--- src/rtl/whitening_apply_pkg.sv ---
// Shared definitions for the whitening stage.
//   state_t    : FSM state encoding (IDLE, MAC, OUT)
//   acc_width  : full-precision accumulator width for a given geometry
//   cnt_width  : width of the row/column index counters
package whitening_apply_pkg;

    typedef enum logic [1:0] {
        ST_IDLE = 2'd0,
        ST_MAC  = 2'd1,
        ST_OUT  = 2'd2
    } state_t;

    // Sum of N_CH products of X_W x V_W signed operands never overflows this width.
    function automatic int acc_width(input int x_w, input int v_w, input int n_ch);
        return x_w + v_w + $clog2(n_ch);
    endfunction

    function automatic int cnt_width(input int n_ch);
        return (n_ch < 2) ? 1 : $clog2(n_ch);
    endfunction

endpackage

--- src/rtl/whitening_apply_mac.sv ---
// Time-shared multiply-accumulate for the whitening stage.
//   clk, rst_n : clock, asynchronous active-low reset
//   clr        : clear the accumulator (new sample accepted)
//   en         : add coef*sample this cycle
//   last       : final product of a row; accumulator restarts at zero next cycle
//   coef       : V coefficient, signed, V_FRAC fraction bits
//   sample     : X channel value, signed integer
//   res, sat   : rounded/clamped row result including this cycle's product, clamp flag
module whitening_apply_mac
    import whitening_apply_pkg::*;
#(
    parameter int X_W    = 16,
    parameter int V_W    = 26,
    parameter int V_FRAC = 16,
    parameter int Z_W    = 26,
    parameter int ACC_W  = 44
) (
    input  logic                  clk,
    input  logic                  rst_n,
    input  logic                  clr,
    input  logic                  en,
    input  logic                  last,
    input  logic signed [V_W-1:0] coef,
    input  logic signed [X_W-1:0] sample,
    output logic signed [Z_W-1:0] res,
    output logic                  sat
);

    localparam logic signed [ACC_W:0] RND_C = {{ACC_W{1'b0}}, 1'b1} << (V_FRAC - 1);
    localparam logic signed [ACC_W:0] Z_MAX = {{(ACC_W + 2 - Z_W){1'b0}}, {(Z_W - 1){1'b1}}};
    localparam logic signed [ACC_W:0] Z_MIN = {{(ACC_W + 2 - Z_W){1'b1}}, {(Z_W - 1){1'b0}}};

    logic signed [V_W+X_W-1:0] prod;
    logic signed [ACC_W-1:0]   acc;
    logic signed [ACC_W-1:0]   acc_next;
    logic signed [ACC_W:0]     rnd;
    logic signed [ACC_W:0]     shifted;

    assign prod     = coef * sample;
    assign acc_next = acc + ACC_W'(prod);

    // One extra bit so adding the half-LSB can never wrap; arithmetic shift
    // then gives round-half-toward-+inf.
    assign rnd     = {acc_next[ACC_W-1], acc_next} + RND_C;
    assign shifted = rnd >>> V_FRAC;

    always_comb begin
        res = shifted[Z_W-1:0];
        sat = 1'b0;
        if (shifted > Z_MAX) begin
            res = Z_MAX[Z_W-1:0];
            sat = 1'b1;
        end else if (shifted < Z_MIN) begin
            res = Z_MIN[Z_W-1:0];
            sat = 1'b1;
        end
    end

    always_ff @(posedge clk or negedge rst_n) begin
        if (!rst_n) begin
            acc <= '0;
        end else if (clr) begin
            acc <= '0;
        end else if (en) begin
            acc <= last ? '0 : acc_next;
        end
    end

endmodule

--- src/rtl/whitening_apply.sv ---
// Whitening stage: Z = V * X for N_CH-channel samples using one shared MAC
// (one product per cycle), with a loadable V matrix and per-channel clamp flags.
//   CLK_whitening, RSTn_whitening : clock, asynchronous active-low reset
//   X_valid / X_ready / X         : input sample handshake, channel i at X[i*X_W +: X_W]
//   Z_valid / Z_ready / Z / Z_sat : output vector handshake, channel i at Z[i*Z_W +: Z_W]
//   V_wr_en/row/col/data          : coefficient write port, honoured only in IDLE
//   V_wr_err                      : one-cycle pulse when a write is dropped
//   Whitening_busy                : high in MAC and OUT
//
// state | meaning
// IDLE  | waiting for a sample, V writable
// MAC   | row-major V[r][c]*X[c] products, Z[r] written at each row end
// OUT   | Z held until Z_ready; a sample offered then starts MAC directly
module whitening_apply
    import whitening_apply_pkg::*;
#(
    parameter int N_CH   = 4,
    parameter int X_W    = 16,
    parameter int V_W    = 26,
    parameter int V_FRAC = 16,
    parameter int Z_W    = 26
) (
    input  logic                CLK_whitening,
    input  logic                RSTn_whitening,
    input  logic                X_valid,
    output logic                X_ready,
    input  logic [N_CH*X_W-1:0] X,
    output logic                Z_valid,
    input  logic                Z_ready,
    output logic [N_CH*Z_W-1:0] Z,
    output logic [N_CH-1:0]     Z_sat,
    input  logic                V_wr_en,
    input  logic [3:0]          V_wr_row,
    input  logic [3:0]          V_wr_col,
    input  logic [V_W-1:0]      V_wr_data,
    output logic                V_wr_err,
    output logic                Whitening_busy
);

    localparam int ACC_W = acc_width(X_W, V_W, N_CH);
    localparam int CNT_W = cnt_width(N_CH);
    localparam logic [CNT_W-1:0] LAST   = CNT_W'(N_CH - 1);
    localparam logic [4:0]       N_CH_5 = 5'(N_CH);
    localparam logic signed [V_W-1:0] V_ONE = {{(V_W - 1){1'b0}}, 1'b1} << V_FRAC;

    state_t                  state;
    logic [CNT_W-1:0]        row;
    logic [CNT_W-1:0]        col;
    logic signed [X_W-1:0]   x_in   [N_CH];
    logic signed [X_W-1:0]   x_reg  [N_CH];
    logic signed [V_W-1:0]   v_mem  [N_CH][N_CH];
    logic signed [Z_W-1:0]   z_reg  [N_CH];
    logic [N_CH-1:0]         z_sat_reg;
    logic                    z_valid_reg;
    logic                    busy_reg;
    logic                    wr_err_reg;

    logic                    x_accept;
    logic                    wr_ok;
    logic                    mac_en;
    logic                    row_end;
    logic signed [V_W-1:0]   mac_coef;
    logic signed [X_W-1:0]   mac_sample;
    logic signed [Z_W-1:0]   mac_res;
    logic                    mac_sat;

    for (genvar g = 0; g < N_CH; g++) begin : g_ch
        assign x_in[g]           = X[g*X_W +: X_W];
        assign Z[g*Z_W +: Z_W]   = z_reg[g];
    end

    // Combinational from Z_ready so a waiting sample can be taken in the same
    // cycle the result leaves, giving back-to-back vectors with no IDLE gap.
    assign X_ready        = (state == ST_IDLE) | ((state == ST_OUT) & Z_ready);
    assign x_accept       = X_valid & X_ready;
    assign Z_valid        = z_valid_reg;
    assign Z_sat          = z_sat_reg;
    assign V_wr_err       = wr_err_reg;
    assign Whitening_busy = busy_reg;

    assign mac_en     = (state == ST_MAC);
    assign row_end    = (col == LAST);
    assign mac_coef   = v_mem[row][col];
    assign mac_sample = x_reg[col];

    whitening_apply_mac #(
        .X_W    (X_W),
        .V_W    (V_W),
        .V_FRAC (V_FRAC),
        .Z_W    (Z_W),
        .ACC_W  (ACC_W)
    ) u_mac (
        .clk    (CLK_whitening),
        .rst_n  (RSTn_whitening),
        .clr    (x_accept),
        .en     (mac_en),
        .last   (row_end),
        .coef   (mac_coef),
        .sample (mac_sample),
        .res    (mac_res),
        .sat    (mac_sat)
    );

    always_ff @(posedge CLK_whitening or negedge RSTn_whitening) begin
        if (!RSTn_whitening) begin
            state       <= ST_IDLE;
            row         <= '0;
            col         <= '0;
            z_sat_reg   <= '0;
            z_valid_reg <= 1'b0;
            busy_reg    <= 1'b0;
            for (int i = 0; i < N_CH; i++) begin
                x_reg[i] <= '0;
                z_reg[i] <= '0;
            end
        end else begin
            case (state)
                ST_IDLE: begin
                    if (X_valid) begin
                        for (int i = 0; i < N_CH; i++) x_reg[i] <= x_in[i];
                        row      <= '0;
                        col      <= '0;
                        busy_reg <= 1'b1;
                        state    <= ST_MAC;
                    end
                end
                ST_MAC: begin
                    if (row_end) begin
                        col            <= '0;
                        z_reg[row]     <= mac_res;
                        z_sat_reg[row] <= mac_sat;
                        if (row == LAST) begin
                            row         <= '0;
                            z_valid_reg <= 1'b1;
                            state       <= ST_OUT;
                        end else begin
                            row <= row + 1'b1;
                        end
                    end else begin
                        col <= col + 1'b1;
                    end
                end
                ST_OUT: begin
                    if (Z_ready) begin
                        z_valid_reg <= 1'b0;
                        if (X_valid) begin
                            for (int i = 0; i < N_CH; i++) x_reg[i] <= x_in[i];
                            row   <= '0;
                            col   <= '0;
                            state <= ST_MAC;
                        end else begin
                            busy_reg <= 1'b0;
                            state    <= ST_IDLE;
                        end
                    end
                end
                default: begin
                    busy_reg    <= 1'b0;
                    z_valid_reg <= 1'b0;
                    state       <= ST_IDLE;
                end
            endcase
        end
    end

    // A write in the same IDLE cycle as a sample lands before the first MAC
    // read, so that sample already sees the new coefficient.
    assign wr_ok = V_wr_en && (state == ST_IDLE)
                   && ({1'b0, V_wr_row} < N_CH_5) && ({1'b0, V_wr_col} < N_CH_5);

    always_ff @(posedge CLK_whitening or negedge RSTn_whitening) begin
        if (!RSTn_whitening) begin
            wr_err_reg <= 1'b0;
            for (int i = 0; i < N_CH; i++) begin
                for (int j = 0; j < N_CH; j++) begin
                    v_mem[i][j] <= (i == j) ? V_ONE : '0;
                end
            end
        end else begin
            wr_err_reg <= V_wr_en && !wr_ok;
            if (wr_ok) begin
                v_mem[V_wr_row[CNT_W-1:0]][V_wr_col[CNT_W-1:0]] <= V_wr_data;
            end
        end
    end

endmodule
--- config.mk ---
export PLATFORM = asap7
export DESIGN_NAME = whitening_apply
export DESIGN_NICKNAME = d
export VERILOG_FILES = /design/src/rtl/whitening_apply_pkg.sv /design/src/rtl/whitening_apply_mac.sv /design/src/rtl/whitening_apply.sv
export SDC_FILE = /design/constraint.sdc
export NUM_CORES = 2
export LEC_CHECK = 0
export ABC_AREA = 0
export CORE_ASPECT_RATIO = 1.2
export CORE_MARGIN = 1
export CORE_UTILIZATION = 25
export CORNER = WC
export DETAILED_ROUTE_END_ITERATION = 7
export DONT_BUFFER_PORTS = 1
export GPL_ROUTABILITY_DRIVEN = 0
export PLACE_DENSITY = 0.44
export SYNTH_ARGS = -nofsm -noshare
export SYNTH_HDL_FRONTEND = slang
export SYNTH_SLANG_ARGS = --single-unit
--- constraint.sdc ---
# times in ps, capacitances in fF
create_clock -name CLK_whitening -period 3410 [get_ports CLK_whitening]
set_clock_uncertainty 20 [all_clocks]
set_input_delay 511.5 -clock CLK_whitening [delete_from_list [all_inputs] [get_ports CLK_whitening]]
set_output_delay 511.5 -clock CLK_whitening [all_outputs]
set_load 1 [all_outputs]
--- asap7_excerpts/config.mk ---
# Some lines of asap7/config.mk
# The design's config.mk overrides what is set with ?=.
export DONT_USE_CELLS          = *x1p*_ASAP7* *xp*_ASAP7*
export DONT_USE_CELLS          += SDF* ICG*
export IO_PLACER_H             ?= M4
export IO_PLACER_V             ?= M5
export MIN_ROUTING_LAYER       ?= M2
export MIN_CLK_ROUTING_LAYER   ?= M4
export MAX_ROUTING_LAYER       ?= M7
--- asap7_excerpts/tech.lef ---
# Some lines of asap7/lef/asap7_tech_1x_201209.lef
LAYER M2
  TYPE ROUTING ;
  DIRECTION HORIZONTAL ;
  WIDTH 0.018 ;
  PITCH 0.045 0.036 ;
END M2
LAYER M3
  TYPE ROUTING ;
  DIRECTION VERTICAL ;
  PITCH 0.036 ;
  WIDTH 0.018 ;
END M3
LAYER M4
  TYPE ROUTING ;
  DIRECTION HORIZONTAL ;
  PITCH 0.048 ;
  WIDTH 0.024 ;
END M4
LAYER M5
  TYPE ROUTING ;
  DIRECTION VERTICAL ;
  PITCH 0.048 ;
  WIDTH 0.024 ;
END M5
LAYER M6
  TYPE ROUTING ;
  DIRECTION HORIZONTAL ;
  PITCH 0.064 ;
  WIDTH 0.032 ;
END M6
LAYER M7
  TYPE ROUTING ;
  DIRECTION VERTICAL ;
  PITCH 0.064 ;
  WIDTH 0.032 ;
  TYPE ROUTING ;
  DIRECTION VERTICAL ;
END M7
# Some lines of asap7/lef/asap7sc7p5t_28_R_1x_220121a.lef
SITE asap7sc7p5t
  CLASS CORE ;
  SIZE 0.054 BY 0.270 ;
END asap7sc7p5t
--- asap7_excerpts/setRC.tcl ---
# Some lines of asap7/setRC.tcl
# Resistance in kohm and capacitance in fF, per um of wire. Final timing uses extracted values instead.
set_layer_rc -layer M2 -resistance 4.62311E-02 -capacitance 1.84542E-01
set_layer_rc -layer M3 -resistance 3.63251E-02 -capacitance 1.53955E-01
set_layer_rc -layer M4 -resistance 2.03083E-02 -capacitance 1.89434E-01
set_layer_rc -layer M5 -resistance 1.93005E-02 -capacitance 1.71593E-01
set_layer_rc -layer M6 -resistance 1.18619E-02 -capacitance 1.76146E-01
set_layer_rc -layer M7 -resistance 1.25311E-02 -capacitance 1.47030E-01
set_wire_rc -signal -resistance 3.23151E-02 -capacitance 1.73323E-01
set_wire_rc -clock -resistance 5.13971E-02 -capacitance 1.44549E-01
--- asap7_excerpts/cells.lib ---
/* Excerpt of the cell library that the flow read, with its values unchanged. Cells: for some kinds
   of gate, the type with the most total area after synthesis. It also covers part of the worst
   setup path after layout. Some of that path's arcs have their delay table, with only the index
   points near the path's slews and loads. Of an arc's conditions, only those that set its delay on
   the path are kept. Units and nominal conditions, the same in each file, are given once.
   Everything else is left out. */
/* asap7/lib/NLDM/asap7sc7p5t_AO_RVT_SS_nldm_211120.lib.gz */
library (asap7sc7p5t_AO_RVT_SS_nldm_211120) {
  delay_model : table_lookup;
  capacitive_load_unit (1,ff);
  leakage_power_unit : "1pW";
  time_unit : "1ps";
  voltage_unit : "1V";
  nom_temperature : 100;
  nom_voltage : 0.63;
  operating_conditions (PVT_0P63V_100C) {
    process : 1;
    temperature : 100;
    voltage : 0.63;
  }
  lu_table_template (delay_template_7x7_x1) {
    variable_1 : input_net_transition;
    variable_2 : total_output_net_capacitance;
  }
  cell (AO21x1_ASAP7_75t_R) {
    area : 0.08748;
    leakage_power () {
      value : 1595.57;
    }
    pin (Y) {
      direction : output;
      function : "(A1 * A2) + (B)";
      timing () {
        related_pin : "B";
        timing_sense : positive_unate;
        timing_type : combinational;
        when : "(!A1 * A2)";
        cell_fall (delay_template_7x7_x1) {
          index_1 ("5, 10, 20");
          index_2 ("0.72, 1.44, 2.88");
          values ( \
            "31.2939, 35.9284, 43.8623", \
            "32.5565, 37.1781, 45.1118", \
            "34.9007, 39.5338, 47.4676" \
          );
        }
      }
    }
    pin (A1) {
      direction : input;
      capacitance : 0.514506;
    }
    pin (A2) {
      direction : input;
      capacitance : 0.528252;
    }
    pin (B) {
      direction : input;
      capacitance : 0.529141;
    }
  }
}
/* asap7/lib/NLDM/asap7sc7p5t_INVBUF_RVT_SS_nldm_220122.lib.gz */
library (asap7sc7p5t_INVBUF_RVT_SS_nldm_211120) {
  lu_table_template (delay_template_7x7_x1) {
    variable_1 : input_net_transition;
    variable_2 : total_output_net_capacitance;
  }
  cell (BUFx2_ASAP7_75t_R) {
    area : 0.0729;
    pin (Y) {
      direction : output;
      function : "A";
      timing () {
        related_pin : "A";
        timing_sense : positive_unate;
        timing_type : combinational;
        cell_fall (delay_template_7x7_x1) {
          index_1 ("10, 20");
          index_2 ("11.52, 23.04");
          values ( \
            "56.3616, 84.4575", \
            "60.0092, 88.1342" \
          );
        }
      }
    }
    pin (A) {
      direction : input;
      capacitance : 0.5065;
    }
  }
  cell (INVx1_ASAP7_75t_R) {
    area : 0.04374;
    leakage_power () {
      value : 707.158;
    }
    pin (Y) {
      direction : output;
      function : "!A";
    }
    pin (A) {
      direction : input;
      capacitance : 0.578766;
    }
  }
  cell (INVx2_ASAP7_75t_R) {
    area : 0.05832;
    pin (Y) {
      direction : output;
      function : "!A";
      timing () {
        related_pin : "A";
        timing_sense : negative_unate;
        timing_type : combinational;
        cell_rise (delay_template_7x7_x1) {
          index_1 ("40, 80, 160");
          index_2 ("1.44, 2.88");
          values ( \
            "19.1038, 26.0429", \
            "25.2373, 34.8508", \
            "33.0349, 46.119" \
          );
        }
      }
    }
    pin (A) {
      direction : input;
      capacitance : 1.10936;
    }
  }
}
/* asap7/lib/NLDM/asap7sc7p5t_OA_RVT_SS_nldm_211120.lib.gz */
library (asap7sc7p5t_OA_RVT_SS_nldm_211120) {
  lu_table_template (delay_template_7x7_x1) {
    variable_1 : input_net_transition;
    variable_2 : total_output_net_capacitance;
  }
  cell (OA21x2_ASAP7_75t_R) {
    area : 0.10206;
    pin (Y) {
      direction : output;
      function : "(A1 * B) + (A2 * B)";
      timing () {
        related_pin : "A1";
        timing_sense : positive_unate;
        timing_type : combinational;
        cell_fall (delay_template_7x7_x1) {
          index_1 ("10, 20, 40");
          index_2 ("1.44, 2.88");
          values ( \
            "37.5927, 42.8843", \
            "39.8877, 45.1951", \
            "44.634, 49.9064" \
          );
        }
      }
    }
    pin (A1) {
      direction : input;
      capacitance : 0.513005;
    }
    pin (A2) {
      direction : input;
      capacitance : 0.542924;
    }
    pin (B) {
      direction : input;
      capacitance : 0.531608;
    }
  }
}
/* asap7/lib/NLDM/asap7sc7p5t_SEQ_RVT_SS_nldm_220123.lib */
library (asap7sc7p5t_SEQ_RVT_SS_nldm_220123) {
  lu_table_template (delay_template_7x7) {
    variable_1 : input_net_transition;
    variable_2 : total_output_net_capacitance;
  }
  cell (DFFASRHQNx1_ASAP7_75t_R) {
    area : 0.37908;
    leakage_power () {
      value : 4004.39;
    }
    pin (QN) {
      direction : output;
      function : "IQN";
      timing () {
        related_pin : "CLK";
        timing_sense : non_unate;
        timing_type : rising_edge;
        cell_rise (delay_template_7x7) {
          index_1 ("10, 20, 40");
          index_2 ("1.44, 2.88, 5.76");
          values ( \
            "85.3986, 98.8772, 121.191", \
            "89.1247, 102.605, 124.919", \
            "96.0466, 109.524, 131.846" \
          );
        }
      }
    }
    pin (CLK) {
      direction : input;
      capacitance : 0.433982;
    }
    pin (D) {
      direction : input;
      capacitance : 0.527811;
    }
    pin (RESETN) {
      direction : input;
      capacitance : 0.704025;
    }
    pin (SETN) {
      direction : input;
      capacitance : 1.02641;
    }
    ff (IQN,IQNN) {
      clear : "!SETN";
      clocked_on : "CLK";
      next_state : "!D";
      preset : "!RESETN";
    }
  }
}
/* asap7/lib/NLDM/asap7sc7p5t_SIMPLE_RVT_SS_nldm_211120.lib.gz */
library (asap7sc7p5t_SIMPLE_RVT_SS_nldm_211120) {
  lu_table_template (delay_template_7x7_x1) {
    variable_1 : input_net_transition;
    variable_2 : total_output_net_capacitance;
  }
  cell (FAx1_ASAP7_75t_R) {
    area : 0.20412;
    leakage_power () {
      value : 2874.07;
    }
    pin (CON) {
      direction : output;
      function : "(!A * !B) + (!A * !CI) + (!B * !CI)";
    }
    pin (SN) {
      direction : output;
      function : "(A * B * !CI) + (A * !B * CI) + (!A * B * CI) + (!A * !B * !CI)";
    }
    pin (A) {
      direction : input;
      capacitance : 1.68142;
    }
    pin (B) {
      direction : input;
      capacitance : 1.83977;
    }
    pin (CI) {
      direction : input;
      capacitance : 1.3961;
    }
  }
  cell (NOR2x1_ASAP7_75t_R) {
    area : 0.08748;
    leakage_power () {
      value : 1352.53;
    }
    pin (Y) {
      direction : output;
      function : "(!A * !B)";
    }
    pin (A) {
      direction : input;
      capacitance : 0.940205;
    }
    pin (B) {
      direction : input;
      capacitance : 0.955654;
    }
  }
  cell (OR3x1_ASAP7_75t_R) {
    area : 0.08748;
    pin (Y) {
      direction : output;
      function : "(A) + (B) + (C)";
      timing () {
        related_pin : "A";
        timing_sense : positive_unate;
        timing_type : combinational;
        cell_fall (delay_template_7x7_x1) {
          index_1 ("80, 160");
          index_2 ("2.88, 5.76, 11.52");
          values ( \
            "73.3708, 89.0467, 117.685", \
            "86.6937, 102.781, 132.016" \
          );
        }
      }
    }
    pin (A) {
      direction : input;
      capacitance : 0.549179;
    }
    pin (B) {
      direction : input;
      capacitance : 0.510903;
    }
    pin (C) {
      direction : input;
      capacitance : 0.511424;
    }
  }
}
# --- Yosys cells after proc, flatten, opt, wreduce, memory -nomap -nowiden ---
# Cells that the tools add are included.
op_classes:
  reduce_logical: 20
  eq_ne: 9
  n_mux: 53
  n_mul: 1
  n_bitwise: 9
  n_lt_le_gt_ge: 13
  addsub: 4
ops:
  columns: ["op", "n"]
  rows:
  - ["bitwise mux 416 bit", 1]
  - ["two-way mux 104 bit", 3]
  - ["binary-select mux 104 bit (select 2 bit)", 1]
  - ["demux 104 bit (select 2 bit)", 1]
  - ["two-way mux 26 bit", 6]
  - ["two-way mux 44 bit", 3]
  - ["two-way mux 64 bit", 2]
  - ["case mux 64 bit (2 select lines)", 1]
  - ["bitwise mux 104 bit", 1]
  - ["demux 26 bit (select 2 bit)", 2]
  - ["binary-select mux 26 bit (select 2 bit)", 1]
  - ["adder 44 x 17 -> 45 bit (second input constant)", 1]
  - ["adder 44 x 42 -> 44 bit", 1]
  - ["multiplier 26 x 16 -> 42 bit", 1]
  - ["binary-select mux 16 bit (select 2 bit)", 1]
  - ["two-way mux 16 bit", 2]
  - ["> comparator 29 x 26 -> 1 bit (second input constant)", 1]
  - ["< comparator 29 x 26 -> 1 bit (second input constant)", 1]
  - ["two-way mux 2 bit", 11]
  - ["case mux 2 bit (3 select lines)", 3]
  - [">= comparator 3 bit (second input constant)", 4]
  - ["NOT 2 -> 3 bit", 4]
  - ["AND reduction 4 bit", 3]
  - ["two-way mux 1 bit", 10]
  - ["22 further kinds", 44]
totals:
  inputBits: 103
  output_inout_bits: 112
  reg_bits: 641

# --- Depth between registers and ports, before layout ---
depth:
  depth_word: 14
  mapped_depth: 43

# --- Cells and area by module ---
# Synthesis repeated with hierarchy kept, for this count alone.
unflattened:
  cells_unflattened: 5703
  hier_area_um2: 730.531
by_module_without_submodules:
  columns: ["mod", "n_inst", "seq_area_each_um2", "area_each_um2", "cells_per_inst"]
  rows:
  - ["whitening_apply", 1, 226.311, 443.130, 3024]
  - ["whitening_apply_mac", 1, 16.680, 287.401, 2679]

# --- Worst setup path before layout ---
# Ideal clock, no wire load.
synth_path:
  path_type: "flip-flop to flip-flop"
  from: "register col[0]"
  to: "register z_reg, in the netlist Z[1]"
  path_slack_ps: 1227.8
  path_stages_with_launch: 40
  setup_time_ps: 33.0
  n_path_buf: 10
  arrival_time_ps: 2129.3
  period_less_slack_ps: 2182.2
  path_cell_list: "DFFASRHQNx1 -> BUFx2 -> BUFx2 -> BUFx2 -> BUFx2 -> BUFx2 -> BUFx2 -> OR3x1 -> AND3x1 -> AO21x1 -> BUFx2 -> BUFx2 -> NAND2x1 -> FAx1 -> FAx1 -> INVx1 -> FAx1 -> INVx1 -> [... 4 more ...] -> FAx1 -> OR2x2 -> MAJx2 -> MAJx2 -> MAJx2 -> OA21x2 -> OR3x1 -> OA211x2 -> XOR2x2 -> OR3x1 -> OR3x1 -> OR4x1 -> OR5x1 -> INVx2 -> MAJx2 -> BUFx6f -> AO32x1 -> BUFx3"
synth_between:
  elab_chain_cells: 11
  elab_cells_between_ends: 17
  cone_classes: "add/sub: 2; mul: 1; order compare: 2; eq/ne: 1; mux: 9; bitwise: 1; reduce/logical: 1"
synth_rtl:
  columns: ["item", "line", "text"]
  rows:
  - ["from (decl)", "whitening_apply.sv:48", "logic [CNT_W-1:0] col;"]
  - ["from (signal assigned)", "whitening_apply.sv:140", "col <= col + 1'b1;"]
  - ["NOT 2 -> 3 bit (implied by the code)", "whitening_apply.sv:83, whitening_apply.sv:84", null]
  - ["binary-select mux 26 bit (select 2 bit) or binary-select mux 16 bit (select 2 bit) (tied branches)", "whitening_apply.sv:83, whitening_apply.sv:84", null]
  - ["two-way mux 26 bit (implied by the code) or two-way mux 16 bit (tied branches) (2 in a row)", "whitening_apply.sv:83, whitening_apply.sv:84", null]
  - ["multiplier 26 x 16 -> 42 bit", "whitening_apply_mac.sv:39", "assign prod = coef * sample;"]
  - ["adder 44 x 42 -> 44 bit", "whitening_apply_mac.sv:40", "assign acc_next = acc + ACC_W'(prod);"]
  - ["adder 44 x 17 -> 45 bit", "whitening_apply_mac.sv:44", "assign rnd = {acc_next[ACC_W-1], acc_next} + RND_C;"]
  - ["< comparator 29 x 26 -> 1 bit", "whitening_apply_mac.sv:53", "end else if (shifted < Z_MIN) begin"]
  - ["two-way mux 26 bit", "whitening_apply_mac.sv:53", null]
  - ["two-way mux 26 bit", "whitening_apply_mac.sv:50", "if (shifted > Z_MAX) begin"]
  - ["bitwise mux 104 bit", "whitening_apply.sv:130", "z_reg[row] <= mac_res;"]
  - ["to (signal, indexed assignment)", "whitening_apply.sv:130", null]
  - ["to (decl)", "whitening_apply.sv:52", "logic signed [Z_W-1:0] z_reg [N_CH];"]
# Several ways; a longest one is shown, not always the timed one. The select of a mux whose other input is x is not followed.
# A chain may end at the register's enable or synchronous reset.

# --- Final worst setup path ---
layout_path:
  from: "register row[0]"
  to: "register z_reg, in the netlist Z[53]"
layout_between:
  elab_chain_cells: 14
  elab_cells_between_ends: 20
  cone_classes: "add/sub: 2; mul: 1; order compare: 4; mux: 11; bitwise: 1; reduce/logical: 1"
layout_rtl:
  columns: ["item", "line", "text"]
  rows:
  - ["from (decl)", "whitening_apply.sv:47", "logic [CNT_W-1:0] row;"]
  - ["from (signal assigned)", "whitening_apply.sv:137", "row <= row + 1'b1;"]
  - ["NOT 2 -> 3 bit (implied by the code) *", "whitening_apply.sv:83, whitening_apply.sv:130", null]
  - ["binary-select mux 104 bit (select 2 bit)", "whitening_apply.sv:83", "assign mac_coef = v_mem[row][col];"]
  - ["two-way mux 104 bit (implied by the code) (2 in a row)", "whitening_apply.sv:83", null]
  - ["binary-select mux 26 bit (select 2 bit)", "whitening_apply.sv:83", null]
  - ["two-way mux 26 bit (implied by the code) (2 in a row)", "whitening_apply.sv:83", null]
  - ["multiplier 26 x 16 -> 42 bit", "whitening_apply_mac.sv:39", null]
  - ["adder 44 x 42 -> 44 bit", "whitening_apply_mac.sv:40", null]
  - ["adder 44 x 17 -> 45 bit", "whitening_apply_mac.sv:44", null]
  - ["< comparator 29 x 26 -> 1 bit", "whitening_apply_mac.sv:53", null]
  - ["two-way mux 26 bit", "whitening_apply_mac.sv:53", null]
  - ["two-way mux 26 bit", "whitening_apply_mac.sv:50", null]
  - ["bitwise mux 104 bit *", "whitening_apply.sv:130", null]
# Mark *: on every way between the ends. The rest lies on a longest branch, timed or not. The select of a mux whose other input is x is not followed.

# --- Use of the excerpt's cells after synthesis ---
synth_cells_by_type:
  columns: ["cell", "n", "total_area_um2"]
  rows:
  - ["DFFASRHQNx1", 641, 242.990]
  - ["FAx1", 427, 87.159]
  - ["AO21x1", 746, 65.260]
  - ["NOR2x1", 574, 50.214]
  - ["INVx1", 977, 42.734]
  - ["BUFx2", 373, 27.192]
  - ["OA21x2", 117, 11.941]
  - ["OR3x1", 70, 6.124]
  - ["INVx2", 3, 0.175]
  - ["types not in the excerpt (37)", 1693, 187.995]
  - ["total", 5621, 721.783]

# --- Cell delays on the worst setup path of the routed design ---
# With extracted wires. A load is pins plus wire; the timer also models wire resistance, so a delay can differ from the table's value at that load.
layout_launch:
  path_type: "flip-flop to flip-flop"
  launch_clk_at_ps: 124.4
layout_path_arcs:
  columns: ["cell", "arc", "edges", "input_wire_delay_ps", "input_transition_ps", "load_cap_fF", "arc_delay_ps"]
  rows:
  - ["DFFASRHQNx1", "CLK to QN", "rise to rise", 0.0, 20.2, 3.42, 106.7]
  - ["BUFx5", "A to Y", "rise to rise", 0.2, 70.7, 50.90, 102.5]
  - ["BUFx5", "A to Y", "rise to rise", 18.4, 178.5, 41.27, 120.9]
  - ["BUFx5", "A to Y", "rise to rise", 17.4, 146.9, 53.37, 119.3]
  - ["NAND2x1", "B to Y", "rise to fall", 18.0, 187.6, 0.46, 25.7]
  - ["OA211x2", "B to Y", "fall to fall", 0.0, 37.7, 0.67, 60.5]
  - ["OA21x2", "A2 to Y", "fall to fall", 0.1, 24.8, 0.59, 38.6]
  - ["AO21x1", "B to Y", "fall to fall", 0.0, 16.6, 0.62, 33.4]
  - ["AO21x1", "A2 to Y", "fall to fall", 0.0, 17.4, 0.55, 30.8]
  - ["BUFx2", "A to Y", "fall to fall", 0.0, 17.1, 18.76, 65.4]
  - ["NAND2x1", "B to Y", "fall to rise", 19.0, 126.8, 1.99, 53.5]
  - ["FAx1", "B to SN", "rise to fall", 0.2, 63.0, 2.00, 112.7]
  - ["[... 11 more ...]", null, null, null, null, null, null]
  - ["AO21x1", "A2 to Y", "fall to fall", 0.1, 20.0, 2.74, 44.2]
  - ["OA211x2", "C to Y", "fall to fall", 0.5, 35.8, 2.46, 70.5]
  - ["OA21x2", "A1 to Y", "fall to fall", 0.2, 29.7, 0.97, 40.4]
  - ["XOR2x2", "B to Y", "fall to fall", 0.1, 15.3, 4.67, 53.3]
  - ["OR5x1", "D to Y", "fall to fall", 1.1, 36.9, 7.38, 119.4]
  - ["OR3x1", "A to Y", "fall to fall", 2.1, 97.9, 3.08, 77.2]
  - ["OR4x1", "B to Y", "fall to fall", 0.8, 45.0, 3.02, 78.3]
  - ["OR5x1", "E to Y", "fall to fall", 0.4, 46.7, 3.16, 97.6]
  - ["INVx2", "A to Y", "fall to rise", 0.3, 52.7, 1.08, 19.1]
  - ["MAJx2", "C to Y", "rise to rise", 0.1, 22.1, 31.17, 128.3]
  - ["BUFx3", "A to Y", "rise to rise", 1.5, 248.0, 39.45, 143.9]
  - ["AO22x1", "A1 to Y", "rise to rise", 18.8, 217.4, 0.74, 66.0]
layout_path_end:
  arrival_time_ps: 2788.6
  required_time_ps: 3481.2
  path_slack_ps: 692.7

==> reports/qor.txt <==
Min-Delay Endpoint -> u_mac.acc[19]
Post-route ant nets -> 0
Max-slew violation count -> 0
CTS tree -> done
CTS H-tree depth -> 2
Post-Synthesis Cells -> 5621
Reg2Reg Launch Point -> row[0]
Die W -> 51.1 um
Ys Warns -> 1
Hold Path Cell Cnt -> 1
Die height -> 60.9 um
Root cell of the clock tree -> BUFx16f
Avg Cell Area, Syn -> 0.128 um2
WHS -> 64.9 ps
M4 WL post-DR -> 1580 um
Commonest non-fill, non-tap cell in the layout -> INVx1
Input/output buffers -> 0
Setup TNS -> 0 ps
DR WL M3 -> 10300 um
Hold_sp -> u_mac.acc[19]
WL M2 -> 8140 um
RSZ-0062 raised after global routing -> no
Post-Syn Area -> 722 um2
# clock sinks -> 641
Final Hold Violating Endpoints -> 0
Total Wirelength -> 20400 um
Sequential area share after synthesis -> 0.337
Worst r2r dst -> Z[53]
Clock Path Buffers -> 3
# rows -> 217
Slowest cell delay on critical path -> 148 ps
Via Count -> 49.0k
Pin count of the biggest net entering global routing -> 84
CTS resizes -> 0
Worst-Skew Late Latency -> 133 ps
Share of the cycle needed by the critical path after routing -> 0.797
Pre-antenna DRT Iters -> 4
# fillers -> 13.0k
Wirelength per Cell -> 3.08 um
# DRC -> 0
Post-DP HPWL -> 14200 um
Arr. time, crit path -> 2789 ps
CP max stage cell -> FAx1
GRT Util Overall -> 0.0774
CTS Buf Count -> 43
Reg2Reg Setup Slack -> 693 ps
# nets final -> 6557
Ant diodes -> 0
Max-Cap Viols -> 0
Final Critical Period -> 2717 ps
I/O pin cnt -> 215
Synth cell types -> 46
Clock-pin slew on the worst setup and hold paths -> 22 ps
Layout cell share with drive strength beyond 1 -> 0.213
Die area -> 0.00311 mm2
Hold Buf Count CTS -> 0
WS Path Type -> flip-flop to flip-flop
Measured slew at the worst slew-check pin -> 270 ps
Post-synth ARST share -> 1.00
DR iter-0 viols -> 1243
Core Area -> 0.00287 mm2
Worst endpoint required time -> 3481 ps
Total grt overflow -> 0
Number of flip-flops in the largest register -> 416
Worst setup margin -> 693 ps
Setup Viol. Count Final -> 0
Worst-path fanout max -> 66
Vias in the first global route -> 44.4k
Worst R2R Path Depth -> 34
Max-slew headroom -> 0.157
Vias per inst -> 7.41
Endpoint class of the critical path -> flip-flop
Top_reg_cell synth -> DFFASRHQNx1
Highest-count cells in the layout ignoring fill and taps -> 976 x INVx1, 738 x AO21x1, 641 x DFFASRHQNx1, 641 x TIEHIx1, 574 x NOR2x1
Post-Place Worst Slack -> 727 ps
Setup Buffers After CTS -> 0
Hold crit path type -> flip-flop to flip-flop
Status -> finished, final reports clean
Starting Density -> 0.252
Global-route wire length before repair -> 29400 um
Fmax achieved -> 0.368 GHz
FF+latch count, synth -> 641
Syn-to-layout area delta -> 6.86%
Worst setup SP type -> flip-flop
cell usage after synthesis, types with 40 or more instances:
cell type / instances / share of area
NAND2x1: 350 / 0.042
AOI21x1: 40 / 0.0065
DFFASRHQNx1: 641 / 0.34
OA211x2: 157 / 0.025
XNOR2x2: 121 / 0.027
OAI21x1: 83 / 0.013
AND2x2: 335 / 0.041
AO21x1: 746 / 0.090
FAx1: 427 / 0.12
OA22x2: 66 / 0.013
OA21x2: 117 / 0.017
AND3x1: 85 / 0.010
BUFx2: 373 / 0.038
OR2x2: 103 / 0.012
NOR2x1: 574 / 0.070
OR3x1: 70 / 0.0085
XOR2x2: 76 / 0.017
MAJx2: 74 / 0.013
INVx1: 977 / 0.059
kinds of logic (layout without fill, tap and decap cells):
| logic type | Yosys count | in the layout | share of synthesized area |
|---|---|---|---|
| AOI/OAI and AO/OA | 1332 | 1332 | 0.191 |
| xor gates and xnor gates | 198 | 198 | 0.0440 |
| adders and majority gates | 501 | 501 | 0.134 |
| buffers and inverters | 1375 | 1175 | 0.101 |
| DFF | 641 | 641 | 0.337 |
| other | 1 | 641 | 0.0000606 |
| and+or+nand+nor | 1573 | 1573 | 0.193 |
critical path: cells and delay by family (launching register included):
family,cells,cell delay (ps)
and+or+nand+nor,9,615
buffers and inverters,8,656
DFF,1,107
xor gates and xnor gates,1,53
adders and majority gates,7,713
AOI/OAI and AO/OA,9,420
stage by stage:
step / utilization / instance area, um2 / cells
CTS: 0.269 / 771 / 6604
finish: 0.269 / 771 / 6604
floorplan: - / 750 / 6261
global placement: 0.260 / 747 / 6525
detailed placement: 0.260 / 747 / 6525
global route: 0.269 / 771 / 6604
worst max-delay path by stage:
stage	start	endpoint	cells past startpoint	slack (ps)
global placement	row[0]	Z[53]	35	725
detailed placement	row[0]	Z[53]	34	727
CTS	row[0]	Z[48]	34	725
global route	row[0]	Z[53]	34	609
finish	row[0]	Z[53]	34	693
floorplan	col[0]	Z[1]	39	1228
layer usage:
metal  GRT usage  share of wire  up-vias
M1             -              -    16900
M2         0.182           0.40    29700
M3         0.163           0.50     2218
M4        0.0200          0.078      197
M5       0.00933          0.017        6
M6     0.0000394       0.000049        4
M7      0.000549        0.00098        -
layout make-up:
class                      count  area (um2)  share of cell area
clock inverter                13        3.19             0.00414
inverter                     981        43.1              0.0558
tap                          543        15.8              0.0205
tie                          641        28.0              0.0364
timing repair buffer         115        10.7              0.0139
multi-input combinational   3604         406               0.526
clock buffer                  66        21.6              0.0280
sequential                   641         243               0.315
Power is not shown: default switching activity piles up to over one toggle a cycle in this logic, so the estimate is an artifact.
